### src/rtl/sb_1m2s.sv
// sb_1m2s: simple-bus address decoder, one master to two slaves plus an internal decode-error responder.
// One outstanding read and one outstanding write; responses are steered back from the slave that took the request.
module sb_1m2s #(
    parameter logic [31:0] S0_BASE = 32'h0000_0000,
    parameter logic [31:0] S0_MASK = 32'hF000_0000,
    parameter logic [31:0] S1_BASE = 32'h1000_0000,
    parameter logic [31:0] S1_MASK = 32'hF000_0000
) (
    input  logic        clk,
    input  logic        rst,
    input  logic        sb_arvalid_m,
    output logic        sb_arready_m,
    input  logic [31:0] sb_araddr_m,
    output logic        sb_rvalid_m,
    input  logic        sb_rready_m,
    output logic [31:0] sb_rdata_m,
    input  logic        sb_wvalid_m,
    output logic        sb_wready_m,
    input  logic [31:0] sb_waddr_m,
    input  logic [31:0] sb_wdata_m,
    input  logic [3:0]  sb_wstrb_m,
    output logic        sb_bvalid_m,
    input  logic        sb_bready_m,
    output logic        sb_bresp_m,
    output logic        sb_arvalid_s0,
    input  logic        sb_arready_s0,
    output logic [31:0] sb_araddr_s0,
    input  logic        sb_rvalid_s0,
    output logic        sb_rready_s0,
    input  logic [31:0] sb_rdata_s0,
    output logic        sb_wvalid_s0,
    input  logic        sb_wready_s0,
    output logic [31:0] sb_waddr_s0,
    output logic [31:0] sb_wdata_s0,
    output logic [3:0]  sb_wstrb_s0,
    input  logic        sb_bvalid_s0,
    output logic        sb_bready_s0,
    input  logic        sb_bresp_s0,
    output logic        sb_arvalid_s1,
    input  logic        sb_arready_s1,
    output logic [31:0] sb_araddr_s1,
    input  logic        sb_rvalid_s1,
    output logic        sb_rready_s1,
    input  logic [31:0] sb_rdata_s1,
    output logic        sb_wvalid_s1,
    input  logic        sb_wready_s1,
    output logic [31:0] sb_waddr_s1,
    output logic [31:0] sb_wdata_s1,
    output logic [3:0]  sb_wstrb_s1,
    input  logic        sb_bvalid_s1,
    output logic        sb_bready_s1,
    input  logic        sb_bresp_s1
);
    typedef enum logic [1:0] {S0, S1, ERR} sel_t;

    logic rbusy_q, rbusy_d, wbusy_q, wbusy_d;
    sel_t rsel_q, rsel_d, wsel_q, wsel_d, ar_sel, w_sel;
    logic r_done, ar_done, r_blk, b_done, w_done, w_blk;

    assign sb_araddr_s0 = sb_araddr_m;
    assign sb_araddr_s1 = sb_araddr_m;
    assign sb_waddr_s0  = sb_waddr_m;
    assign sb_waddr_s1  = sb_waddr_m;
    assign sb_wdata_s0  = sb_wdata_m;
    assign sb_wdata_s1  = sb_wdata_m;
    assign sb_wstrb_s0  = sb_wstrb_m;
    assign sb_wstrb_s1  = sb_wstrb_m;

    always_comb begin
        ar_sel = ((sb_araddr_m & S0_MASK) == S0_BASE) ? S0 :
                 ((sb_araddr_m & S1_MASK) == S1_BASE) ? S1 : ERR;
        // a response completing this cycle frees the path for a zero-bubble follow-on request
        sb_rvalid_m  = rbusy_q & (rsel_q == ERR ? 1'b1 : rsel_q == S0 ? sb_rvalid_s0 : sb_rvalid_s1);
        sb_rdata_m   = rsel_q == ERR ? 32'h0 : rsel_q == S0 ? sb_rdata_s0 : sb_rdata_s1;
        sb_rready_s0 = rbusy_q & (rsel_q == S0) & sb_rready_m;
        sb_rready_s1 = rbusy_q & (rsel_q == S1) & sb_rready_m;
        r_done       = sb_rvalid_m & sb_rready_m;
        r_blk        = rbusy_q & ~r_done;
        sb_arvalid_s0 = ~r_blk & sb_arvalid_m & (ar_sel == S0);
        sb_arvalid_s1 = ~r_blk & sb_arvalid_m & (ar_sel == S1);
        sb_arready_m  = ~r_blk & sb_arvalid_m &
                        (ar_sel == ERR ? 1'b1 : ar_sel == S0 ? sb_arready_s0 : sb_arready_s1);
        ar_done = sb_arvalid_m & sb_arready_m;
        rbusy_d = ar_done ? 1'b1 : r_done ? 1'b0 : rbusy_q;
        rsel_d  = ar_done ? ar_sel : rsel_q;
    end

    always_comb begin
        w_sel = ((sb_waddr_m & S0_MASK) == S0_BASE) ? S0 :
                ((sb_waddr_m & S1_MASK) == S1_BASE) ? S1 : ERR;
        sb_bvalid_m  = wbusy_q & (wsel_q == ERR ? 1'b1 : wsel_q == S0 ? sb_bvalid_s0 : sb_bvalid_s1);
        sb_bresp_m   = wsel_q == ERR ? 1'b1 : wsel_q == S0 ? sb_bresp_s0 : sb_bresp_s1;
        sb_bready_s0 = wbusy_q & (wsel_q == S0) & sb_bready_m;
        sb_bready_s1 = wbusy_q & (wsel_q == S1) & sb_bready_m;
        b_done       = sb_bvalid_m & sb_bready_m;
        w_blk        = wbusy_q & ~b_done;
        sb_wvalid_s0 = ~w_blk & sb_wvalid_m & (w_sel == S0);
        sb_wvalid_s1 = ~w_blk & sb_wvalid_m & (w_sel == S1);
        sb_wready_m  = ~w_blk & sb_wvalid_m &
                       (w_sel == ERR ? 1'b1 : w_sel == S0 ? sb_wready_s0 : sb_wready_s1);
        w_done  = sb_wvalid_m & sb_wready_m;
        wbusy_d = w_done ? 1'b1 : b_done ? 1'b0 : wbusy_q;
        wsel_d  = w_done ? w_sel : wsel_q;
    end

    always_ff @(posedge clk or posedge rst) begin
        if (rst) begin
            rbusy_q <= 1'b0;
            rsel_q  <= S0;
            wbusy_q <= 1'b0;
            wsel_q  <= S0;
        end else begin
            rbusy_q <= rbusy_d;
            rsel_q  <= rsel_d;
            wbusy_q <= wbusy_d;
            wsel_q  <= wsel_d;
        end
    end
endmodule

### config.mk
export PLATFORM = ihp-sg13g2
export DESIGN_NAME = sb_1m2s
export DESIGN_NICKNAME = d
export VERILOG_FILES = /design/src/rtl/sb_1m2s.sv
export SDC_FILE = /design/constraint.sdc
export NUM_CORES = 1
export LEC_CHECK = 0
export BUFFER_PORTS_ARGS = -buffer_cell sg13g2_buf_2
export CORE_AREA = 18 18 129 132
export CTS_CLUSTER_DIAMETER = 60
export DETAILED_ROUTE_END_ITERATION = 16
export DIE_AREA = 0 0 147 150
export GPL_TIMING_DRIVEN = 0
export PLACE_DENSITY_LB_ADDON = 0.15
export SLEW_MARGIN = 20
export SYNTH_ARGS = -nofsm -noshare
export SYNTH_HDL_FRONTEND = slang
export SYNTH_SLANG_ARGS = --single-unit
### constraint.sdc
create_clock -name clk -period 0.9 [get_ports clk]
set_input_delay 0 -clock clk [delete_from_list [all_inputs] [get_ports clk]]
set_output_delay 0 -clock clk [all_outputs]
set_load 0.05 [all_outputs]
# Word level (Yosys, flattened, before mapping)
# Index checks and enable logic that the tools add are counted.
[classes]
eq_ne = 10
mux = 20
bitwise_logic = 28
n_reduce_logical = 8
[op_table]
columns = ["op", "n"]
rows = [
  ["32-bit zero test", 2],
  ["32-bit two-way mux", 2],
  ["1-bit bitwise AND", 24],
  ["1-bit two-way mux", 14],
  ["2-bit by 1-bit == test with 1-bit output (second input constant)", 4],
  ["2-bit == test (second input constant)", 4],
  ["4-bit by 1-bit == test with 1-bit output (second input constant)", 2],
  ["2-bit zero test", 4],
  ["2-bit two-way mux", 4],
  ["1-bit inverter", 4],
  ["2-bit nonzero test", 2],
]
[totals]
regBits = 6
wordCells = 70
out_inout_bits = 245

# Depth between registers and ports, before layout
# Gate-level depths: netlist of run 1.
[depth]
ltp_word = 12
depth_mapped = 5
ltp_nobuf = 4

# Least setup slack after synthesis of run 1
# No wires, ideal clock.
[synth_path]
kind = "reg-to-output"
start = "register wsel_q[0]"
end = "output port sb_wvalid_s0"
required_ns = 0.900
stages_incl_launch_ff = 5
path_slack_ns = -0.040
arrival_time_ns = 0.940
path_cell_list = "dfrbpq_1 -> or3_2 -> and4_1 -> o21ai_1 -> nor2_1"
[synth_via]
elab_chain_cells = 10
word_cells_on_any_way = 11
cone_classes = "eq/ne (1); mux (2); bitwise (7); reduce/logical (1)"
[synth_rtl]
columns = ["item", "line_no", "rtl"]
rows = [
  ["from (decl)", "57", "sel_t rsel_q, rsel_d, wsel_q, wsel_d, ar_sel, w_sel;"],
  ["from (signal assigned)", "116", "wsel_q <= wsel_d;"],
  ["2-bit zero test", "91", "sb_bvalid_m = wbusy_q & (wsel_q == ERR ? 1'b1 : wsel_q == S0 ? sb_bvalid_s0 : sb_bvalid_s1);"],
  ["1-bit two-way mux", "91", ""],
  ["1-bit two-way mux *", "91", ""],
  ["1-bit bitwise AND *", "91", ""],
  ["1-bit bitwise AND *", "95", "b_done = sb_bvalid_m & sb_bready_m;"],
  ["1-bit inverter *", "96", "w_blk = wbusy_q & ~b_done;"],
  ["1-bit bitwise AND *", "96", ""],
  ["1-bit inverter *", "97", "sb_wvalid_s0 = ~w_blk & sb_wvalid_m & (w_sel == S0);"],
  ["1-bit bitwise AND * (2 in series)", "97", ""],
  ["to (decl)", "31", "output logic sb_wvalid_s0,"],
]
# Every way passes the cells marked *; elsewhere a longest branch is shown, timed or not.

# Worst setup path in the final report of run 1
# Ends and elaborated chain as after synthesis.

==> results.py, run 1 <==
metrics = {
    "finish": {
        "layout-drive-gt1-share_pct": 53.4,
        "syn_to_final_growth_pct": 139,
        "n_antenna_cell": 0,
        "nets": 892,
        "finalInstanceArea_um2": 7080,
        "nFillCells": 745,
    },
    "synth": {
        "yosysSeqAreaShare_pct": 9.92,
        "synth_ff_type": "dfrbpq_1",
        "synth_area_leaders": "buf_1, a22oi_1, dfrbpq_1",
        "yosysWarnings": 1,
        "synth_area_per_cell_um2": 8.66,
        "synth_cell_types": 26,
        "yosysTopAreaCellShare_pct": 49.7,
        "synth-seq-cells": 6,
        "synth_comb_area_leader": "buffers and inverters",
        "synth_simple_gate_area_share_pct": 12.7,
        "syn-cell-area_um2": 2960,
        "post-synth-top-count-cell": "buf_1",
        "synth-compound-area-share_pct": 17.3,
        "ys_top_cells_by_count": "buf_1, inv_1, a22oi_1",
        "syn_nets": 522,
        "yosys.area.top_type": "buf_1",
        "synthXorXnorAreaFrac_pct": 0,
        "synthMuxAreaShare_pct": 1.23,
        "synthCells": 342,
    },
    "power_and_ir_drop": {
        "p_leak_nw": 383,
        "p_per_area_nw_per_um2": 536,
        "vdd_drop_max_mv": 13.1,
        "p_total_mw": 3.79,
    },
    "place": {
        "dpl.hpwl_mm": 18.9,
        "io_buffers": 332,
        "gp_congestion": 0.617,
        "place_area_um2": 6030,
    },
    "floorplan": {
        "die_y_um": 150,
        "dieArea_um2": 22100,
        "start_util_pct": 24.5,
        "tapCellCount": 0,
        "io_pins": 425,
        "die_w_um": 147,
        "core_area_um2": 12100,
        "num_rows": 29,
    },
    "sta": {
        "slew_headroom_pct": 91.4,
        "min_period_ps": 1010,
        "fmax_mhz": 987,
        "worst_slack_ps": -113,
        "tightest_slew_ps": 216,
        "post-route-period-util_pct": 113,
        "rsz0062_at_grt": "true",
        "final-setup-viol-count": 40,
        "skew_ps": 0.0205,
        "drv_fanout": 0,
        "final_hold_viol_count": 0,
        "finalMaxSlewViolations": 0,
    },
    "drt": {
        "wl_per_cell_um": 29.2,
        "dr_wl_metal3_mm": 8.77,
        "routed.top_layer": "Metal4",
        "routed_wirelength_mm": 20.7,
        "firstDrtPassIters": 4,
        "initialDrtViolationCount": 93,
        "vias": 3142,
        "drc": 0,
        "drtAntennaViolNets": 0,
        "viasPerCell": 4.43,
        "wl_metal2_mm": 11.5,
        "dr_wl_metal4_um": 498,
    },
    "cts": {
        "cts_sinks": 6,
        "cts_tree": "done",
        "clk_pin_slew_ps": 30,
        "clock_path_buffers": 2,
        "cts_buffers": 3,
        "root_buffer": "buf_4",
        "cts_hold_buf": 0,
        "insertion_delay_ps": 160,
        "htree_levels": 1,
    },
    "setup_path": {
        "cp.arrival_ps": 1010,
        "worstPathRequired_ps": 900,
        "path_class": "register to output pin",
        "startpoint_type": "register",
        "crit_slowest_cell": "or3_2",
        "rrSetupSlack_ps": -70,
        "critPathBufInv": 2,
        "cpLargestDelayFamily": "simple AND/OR/NAND/NOR gates",
        "critical_path.max_stage_delay_ps": 200,
        "cp-end-kind": "output pin",
        "crit_chain": "or3_2 > and4_1 > o21ai_1 > buf_2 > nor2_2 > buf_8",
        "crit_fanout": 4,
    },
    "run_status": {
        "status": "finished, violations left",
        "failed_checks": "setup timing",
    },
    "grt": {
        "track_usage_pct": 11.6,
        "grt_max_degree": 9,
        "antenna_found_initial": 0,
        "grt_pass1_vias": 3118,
        "grt_overflow_total": 0,
        "grt_first_pass_wirelength_mm": 27.3,
    },
    "worst_hold_path": {
        "worstHoldPathType": "input port to register",
    },
    "flow_run": {
        "cap_violations": 0,
    },
}
-- repair_timing --
| item | 4_1_cts | 5_1_grt |
|---|---|---|
| endpoints found under the setup margin | 44 | 45 |
| pin swaps | 43 | 13 |
| setup buffers | 31 | 12 |
| gates resized for setup | 114 | 15 |
-- per-layer routing --
layer   vias to the layer above  track usage, %
Metal1                     1633               -
Metal2                     1441            29.6
Metal4                        0           0.430
Metal5                        -               0
Metal3                       68            18.0
-- kinds of logic after synthesis --
family,Yosys count
flip-flops,6
multiplexers,2
AND/OR/NAND/NOR,36
buffers and inverters,249
AO/OA/AOI/OAI,49
-- stage by stage --
step                      setup WS, ps  hold slack (ps)  TNS (ps)  cells  util, %
after floorplan                  -39.9             69.5     -79.8    342        -
after global placement           -22.3              180     -65.4    674     49.4
after detailed placement          -225              180     -6300    681     49.9
after CTS                         -115             29.6     -3860    702     57.4
after global routing              -191             41.3     -4430    710     58.5
final                             -113             34.3     -1340    710     58.5
-- cell type report --
type                    count  area [um2]  area share, %
plain buffers             207        1560           22.0
clock buffers               3        43.5          0.615
inverters                  42         230           3.25
multi-input cells          87         960           13.6
flip-flops and latches      6         301           4.25
repair buffers            365        3990           56.3
-- power by group --
| group | total, mW | internal, mW | switching, mW |
|---|---|---|---|
| clock | 0.185 | 0.121 | 0.0635 |
| sequential | 0.425 | 0.404 | 0.0207 |
| combinational | 3.18 | 1.28 | 1.90 |
-- worst paths after layout --
check / start / end / depth (start not counted)
max in group asynchronous: rst / rbusy_q$_DFFE_PP0P_ / 2
hold / removal: sb_arready_s1 / rsel_q[0]$_DFFE_PP0P_ / 3
setup reg to reg: wsel_q[0]$_DFFE_PP0P_ / wsel_q[0]$_DFFE_PP0P_ / 6
min in group asynchronous: rst / wsel_q[0]$_DFFE_PP0P_ / 2
hold reg to reg: rsel_q[1]$_DFFE_PP0P_ / rsel_q[1]$_DFFE_PP0P_ / 1
setup / recovery: wsel_q[0]$_DFFE_PP0P_ / sb_wvalid_s0 / 6
-- worst reg2reg max path, delay by kind of cell (launching register included) --
kind / cells / stage delay, ps
AO/OA/AOI/OAI: 2 / 170
AND/OR/NAND/NOR: 2 / 310
buffers and inverters: 2 / 190
flip-flops: 1 / 190
-- placed cells by master (no fill, tap or decap), drive strengths merged, types with 3 or more instances in the layout --
cell type | netlist | routed
a21oi | 5 | 5
a22oi | 34 | 34
buf | 207 | 575
dfrbpq | 6 | 6
inv | 42 | 42
nand2 | 4 | 4
nor2 | 11 | 11
nor3 | 3 | 3
o21ai | 8 | 8
-- registers in the layout (all words and copies together), names as in the netlist --
register  flops
rbusy_q       1
rsel_q        2
wbusy_q       1
wsel_q        2
Note: power is estimated with default switching activity, not from simulation.
==> run 2: changes to the inputs <==
- SETUP_SLACK_MARGIN: unset -> 0.15
==> run 2 against run 1 <==
  * The flow still finishes with violations (setup timing)
  * Clock skew barely moved
  * Sequential power barely moved
  * Combinational power barely moved
  * Worst setup slack got worse by 59 ps
  * Largest power group unchanged
  * Critical path depth rose by 2
  * Die area did not move
  * Via count rose by 0.13%
  * Final cell count rose by 0.42%
  * Flip-flop and latch count did not move
  * Highest routed layer unchanged
  * Core utilization rose by 0.64 points
  * Maximum frequency fell by 5.5%
  * Worst hold slack got worse by 6.3 ps
==> results.py, run 2 (synthesis results as in run 1) <==
metrics = {
    "setup_path": {
        "crit_slowest_cell": "dfrbpq_2",
        "r2r-end": "rsel_q[0]$_DFFE_PP0P_",
        "r2r_cells": 9,
        "crit_path_end": "sb_rdata_m[19]",
        "setup.worst_path.start": "rsel_q[0]$_DFFE_PP0P_",
        "cp-end-kind": "output pin",
        "path_common_cell": "buf_8",
        "worstPathRequired_ps": 900,
        "r2r-start": "rsel_q[0]$_DFFE_PP0P_",
        "crit_fanout": 8,
        "crit_chain": "buf_8 > buf_16 > nor2_2 > buf_2 > buf_8 > a22oi_1 > inv_2 > buf_8",
        "critical_path.max_stage_delay_ps": 190,
        "path_class": "register to output pin",
        "startpoint_type": "register",
        "cp.arrival_ps": 1070,
        "rrSetupSlack_ps": -90,
    },
    "power_and_ir_drop": {
        "p_per_area_nw_per_um2": 535,
        "p_leak_nw": 380,
        "p_total_mw": 3.83,
        "vdd_drop_max_mv": 10.6,
    },
    "drt": {
        "wl_per_cell_um": 29.2,
        "firstDrtPassIters": 4,
        "viasPerCell": 4.41,
        "drtAntennaViolNets": 0,
        "vias": 3146,
        "drc": 0,
        "routed_wirelength_mm": 20.8,
        "initialDrtViolationCount": 155,
    },
    "floorplan": {
        "die_y_um": 150,
        "start_util_pct": 24.5,
        "dieArea_um2": 22100,
        "die_w_um": 147,
        "tapCellCount": 0,
        "core_area_um2": 12100,
        "io_pins": 425,
        "num_rows": 29,
    },
    "finish": {
        "layout-drive-gt1-share_pct": 54.1,
        "layout_common_cells": "buf_2, buf_1, buf_8",
        "nets": 894,
        "n_antenna_cell": 0,
        "layout_commonest_cell": "buf_2",
        "top_regs": "rsel_q (2), wsel_q (2)",
        "stdcell_count": 713,
        "syn_to_final_growth_pct": 142,
        "finalInstanceArea_um2": 7160,
    },
    "cts": {
        "insertion_delay_ps": 160,
        "cts_buffers": 3,
        "htree_levels": 1,
        "cts_sinks": 6,
        "clk_pin_slew_ps": 30,
        "clock_path_buffers": 2,
        "cts_tree": "done",
        "root_buffer": "buf_4",
    },
    "sta": {
        "finalMaxSlewViolations": 0,
        "final_hold_viol_count": 0,
        "tightest_slew_ps": 196,
        "post-route-period-util_pct": 119,
        "skew_ps": 0.0164,
        "fmax_mhz": 933,
        "min_period_ps": 1070,
        "setup-tns-final_ps": -3730,
        "final-setup-viol-count": 43,
        "slew_headroom_pct": 92.2,
        "drv_fanout": 0,
        "rsz0062_at_grt": "true",
        "worst_slack_ps": -172,
    },
    "place": {
        "dpl.hpwl_mm": 18.5,
        "gp_congestion": 0.614,
        "io_buffers": 332,
        "place_area_um2": 6060,
        "place_ws_ps": -244,
        "dp_cells": 681,
    },
    "grt": {
        "grt_max_degree": 9,
        "grt_first_pass_wirelength_mm": 27.3,
        "grt_pass1_vias": 2980,
        "grt_overflow_total": 0,
        "antenna_found_initial": 0,
        "track_usage_pct": 11.5,
    },
    "run_status": {
        "status": "finished, violations left",
        "failed_checks": "setup timing",
    },
    "worst_hold_path": {
        "worstHoldPathType": "input port to register",
    },
    "flow_run": {
        "cap_violations": 0,
    },
}
-- run 2: metal layers --
layer | GRT usage (%) | routed length [um]
Metal3 | 16.9 | 8450
Metal2 | 31.0 | 12000
Metal5 | 0 | 0
Metal4 | 0.172 | 439
-- run 2: layout make-up --
cell class	instances	area [um2]
buffer	207	1520
inverter	42	238
fill	725	4940
sequential	6	299
clock buffer	4	50.8
timing repair buffer	367	4050
multi-input combinational	87	994
-- run 2: power breakdown --
group          internal, mW  switching (mW)
logic                  1.29            1.91
registers             0.402          0.0233
clock network         0.134          0.0642
total                  1.83            2.00
-- run 2: critical path: cells and delay by family (launching register included) --
kind,cells,cell delay (ps)
compound gates,1,100
simple gates,1,90
buf+inv,6,540
flops,1,190
-- run 2: worst min-delay path by stage --
stage	end	cells after the start	slack [ps]	start
detailed placement	sb_waddr_s0[1]	2	180	sb_waddr_m[1]
floorplan	sb_arvalid_s0	1	70	sb_araddr_m[28]
global route	rbusy_q$_DFFE_PP0P_	3	40	sb_arvalid_m
finish	wsel_q[0]$_DFFE_PP0P_	3	30	sb_wready_s1
global placement	sb_araddr_s0[25]	2	180	sb_araddr_m[25]
CTS	wsel_q[0]$_DFFE_PP0P_	3	20	sb_wready_s1
-- run 2: metrics by stage --
| stage | util, % | hold WS [ps] |
|---|---|---|
| 3_5_place_dp | 50.1 | 180 |
| 2_1_floorplan | - | 66.3 |
| 3_3_place_gp | 49.7 | 181 |
| 5_1_grt | 59.1 | 44.5 |
| 6_report | 59.1 | 28.1 |
| 4_1_cts | 58.4 | 23.9 |
-- run 2: repair_timing --
item | 4_1_cts | 5_1_grt
resized for setup | 116 | 16
pin swaps | 42 | 14
setup buffers | 25 | 3
endpoints found under the setup margin | 47 | 51
hold buffers | 0 | 0
==> run 3: changes to the inputs <==
- CTS_CLUSTER_DIAMETER: 60 -> unset
- PLACE_DENSITY: unset -> 0.74
- PLACE_DENSITY_LB_ADDON: 0.15 -> unset
==> run 3 against run 2 <==
  * The flow still finishes with violations (setup timing)
  * Final cell count increased by 1.3%
  * Flip-flop and latch count unchanged
  * Clock power increased by 7%
  * Combinational power rose by 2%
  * Cell area grew 1.5%
  * Count of clock-buffer cells in the layout unchanged
==> results.py, run 3 (synthesis results as in run 1) <==
metrics = {
    "run_status": {
        "status": "finished, violations left",
        "failed_checks": "setup timing",
    },
    "place": {
        "place_area_um2": 6060,
        "io_buffers": 332,
        "place_ws_ps": -268,
        "dp_cells": 681,
        "gp_congestion": 0.622,
        "dpl.hpwl_mm": 18.6,
    },
    "sta": {
        "holdWs_ps": 22.8,
        "skew_ps": 0.0406,
        "final_hold_viol_count": 0,
        "post-route-period-util_pct": 119,
        "setup-tns-final_ps": -4530,
        "final-setup-viol-count": 45,
        "slew_headroom_pct": 91.4,
        "drv_fanout": 0,
        "worst_slack_ps": -172,
        "rsz0062_at_grt": "true",
        "fmax_mhz": 933,
        "finalMaxSlewViolations": 0,
        "min_period_ps": 1070,
        "tightest_slew_ps": 216,
    },
    "finish": {
        "layout_common_cells": "buf_2, buf_1, buf_8",
        "n_antenna_cell": 0,
        "nets": 903,
        "multiInputGateArea_um2": 983,
        "layout_commonest_cell": "buf_2",
        "regArea_um2": 301,
        "syn_to_final_growth_pct": 145,
        "nFillCells": 712,
        "finalInstanceArea_um2": 7270,
        "stdcell_count": 722,
        "final_core_util_pct": 60.0,
        "layout-drive-gt1-share_pct": 54.7,
        "top_regs": "rsel_q (2), wsel_q (2)",
    },
    "drt": {
        "viasPerCell": 4.52,
        "dr_wl_metal3_mm": 8.24,
        "drtAntennaViolNets": 0,
        "wl_per_cell_um": 29.6,
        "drc": 0,
        "dr_wl_metal4_um": 669,
        "wl_metal2_mm": 12.5,
        "firstDrtPassIters": 4,
        "initialDrtViolationCount": 121,
        "vias": 3264,
        "routed_wirelength_mm": 21.4,
    },
    "floorplan": {
        "io_pins": 425,
        "die_w_um": 147,
        "dieArea_um2": 22100,
        "start_util_pct": 24.5,
        "num_rows": 29,
        "die_y_um": 150,
        "core_area_um2": 12100,
        "tapCellCount": 0,
    },
    "setup_path": {
        "rrSetupSlack_ps": -120,
        "cp.arrival_ps": 1070,
        "critPathBufInv": 4,
        "cp-end-kind": "output pin",
        "cpLargestDelayFamily": "buffers and inverters",
        "crit_slowest_cell": "dfrbpq_2",
        "r2r-end": "rsel_q[1]$_DFFE_PP0P_",
        "crit_chain": "buf_8 > buf_16 > nand2b_2 > and4_1 > o21ai_1 > buf_2 > nor2_2 > buf_8",
        "worstSetupPathDepth": 8,
        "setup.worst_path.start": "rsel_q[0]$_DFFE_PP0P_",
        "worstPathRequired_ps": 900,
        "path_class": "register to output pin",
        "startpoint_type": "register",
        "critical_path.max_stage_delay_ps": 190,
        "crit_fanout": 6,
        "r2r_cells": 8,
        "path_common_cell": "buf_8",
        "crit_path_end": "sb_arvalid_s0",
        "r2r-start": "rsel_q[0]$_DFFE_PP0P_",
    },
    "cts": {
        "clk_pin_slew_ps": 40,
        "clock_path_buffers": 2,
        "cts_sinks": 6,
        "cts_hold_buf": 0,
        "cts_tree": "done",
        "root_buffer": "buf_4",
        "cts_buffers": 3,
        "insertion_delay_ps": 160,
        "htree_levels": 1,
    },
    "grt": {
        "track_usage_pct": 11.8,
        "use_metal4_pct": 0.237,
        "grt_max_degree": 9,
        "grt_overflow_total": 0,
        "use_metal2_pct": 32.1,
        "busiest_layer": "Metal2",
        "antenna_found_initial": 0,
        "grt_pass1_vias": 3091,
        "use_metal3_pct": 16.8,
        "grt_first_pass_wirelength_mm": 27.9,
    },
    "worst_hold_path": {
        "hold_depth": 3,
        "worstHoldPathType": "input port to register",
        "min_from": "sb_arready_s1",
    },
    "power_and_ir_drop": {
        "p_per_area_nw_per_um2": 539,
        "vdd_drop_max_mv": 10.0,
        "p_leak_nw": 375,
        "p_total_mw": 3.92,
    },
    "flow_run": {
        "cap_violations": 0,
    },
}
==> run 3: cell count changes in the layout (fill, tap and decap cells not counted), sizes merged <==
cell / before / now
buf: 578 / 587
==> run 3: layout make-up <==
class | count | area share, %
buffer | 207 | 21.0
timing repair buffer | 376 | 57.3
sequential | 6 | 4.14
inverter | 42 | 3.37
clock buffer | 4 | 0.699
multi-input combinational | 87 | 13.5
==> run 3: worst min-delay path: stages <==
cell     delay (ps)
buf_2            60
nand2_1          40
o21ai_1          60
==> run 3: worst min-delay path by stage <==
stage                             to  slack [ps]
3_3_place_gp         sb_araddr_s1[0]         180
4_1_cts        rsel_q[0]$_DFFE_PP0P_          20
2_1_floorplan          sb_arvalid_s0          70
6_report       rsel_q[0]$_DFFE_PP0P_          20
3_5_place_dp         sb_waddr_s0[14]         180
5_1_grt        rsel_q[0]$_DFFE_PP0P_          30
==> run 3: repair_timing <==
| item | CTS | global route |
|---|---|---|
| resized for setup | 119 | 18 |
| pin swaps | 46 | 15 |
| setup endpoints to repair | 49 | 51 |
| setup buffers | 27 | 10 |
| hold endpoints to repair | 0 | 0 |
==> run 3: routing by layer <==
metal   vias to the layer above  part of all wire [%]
Metal1                     1655                     -
Metal2                     1494                    58
Metal3                      115                    39
Metal4                        0                   3.1
Metal5                        -                     0
==> run 3: where the power goes <==
| group | switching, mW | total (mW) | internal (mW) |
|---|---|---|---|
| Clock | 0.0764 | 0.211 | 0.134 |
| Sequential | 0.0231 | 0.427 | 0.404 |
| Combinational | 1.95 | 3.28 | 1.33 |
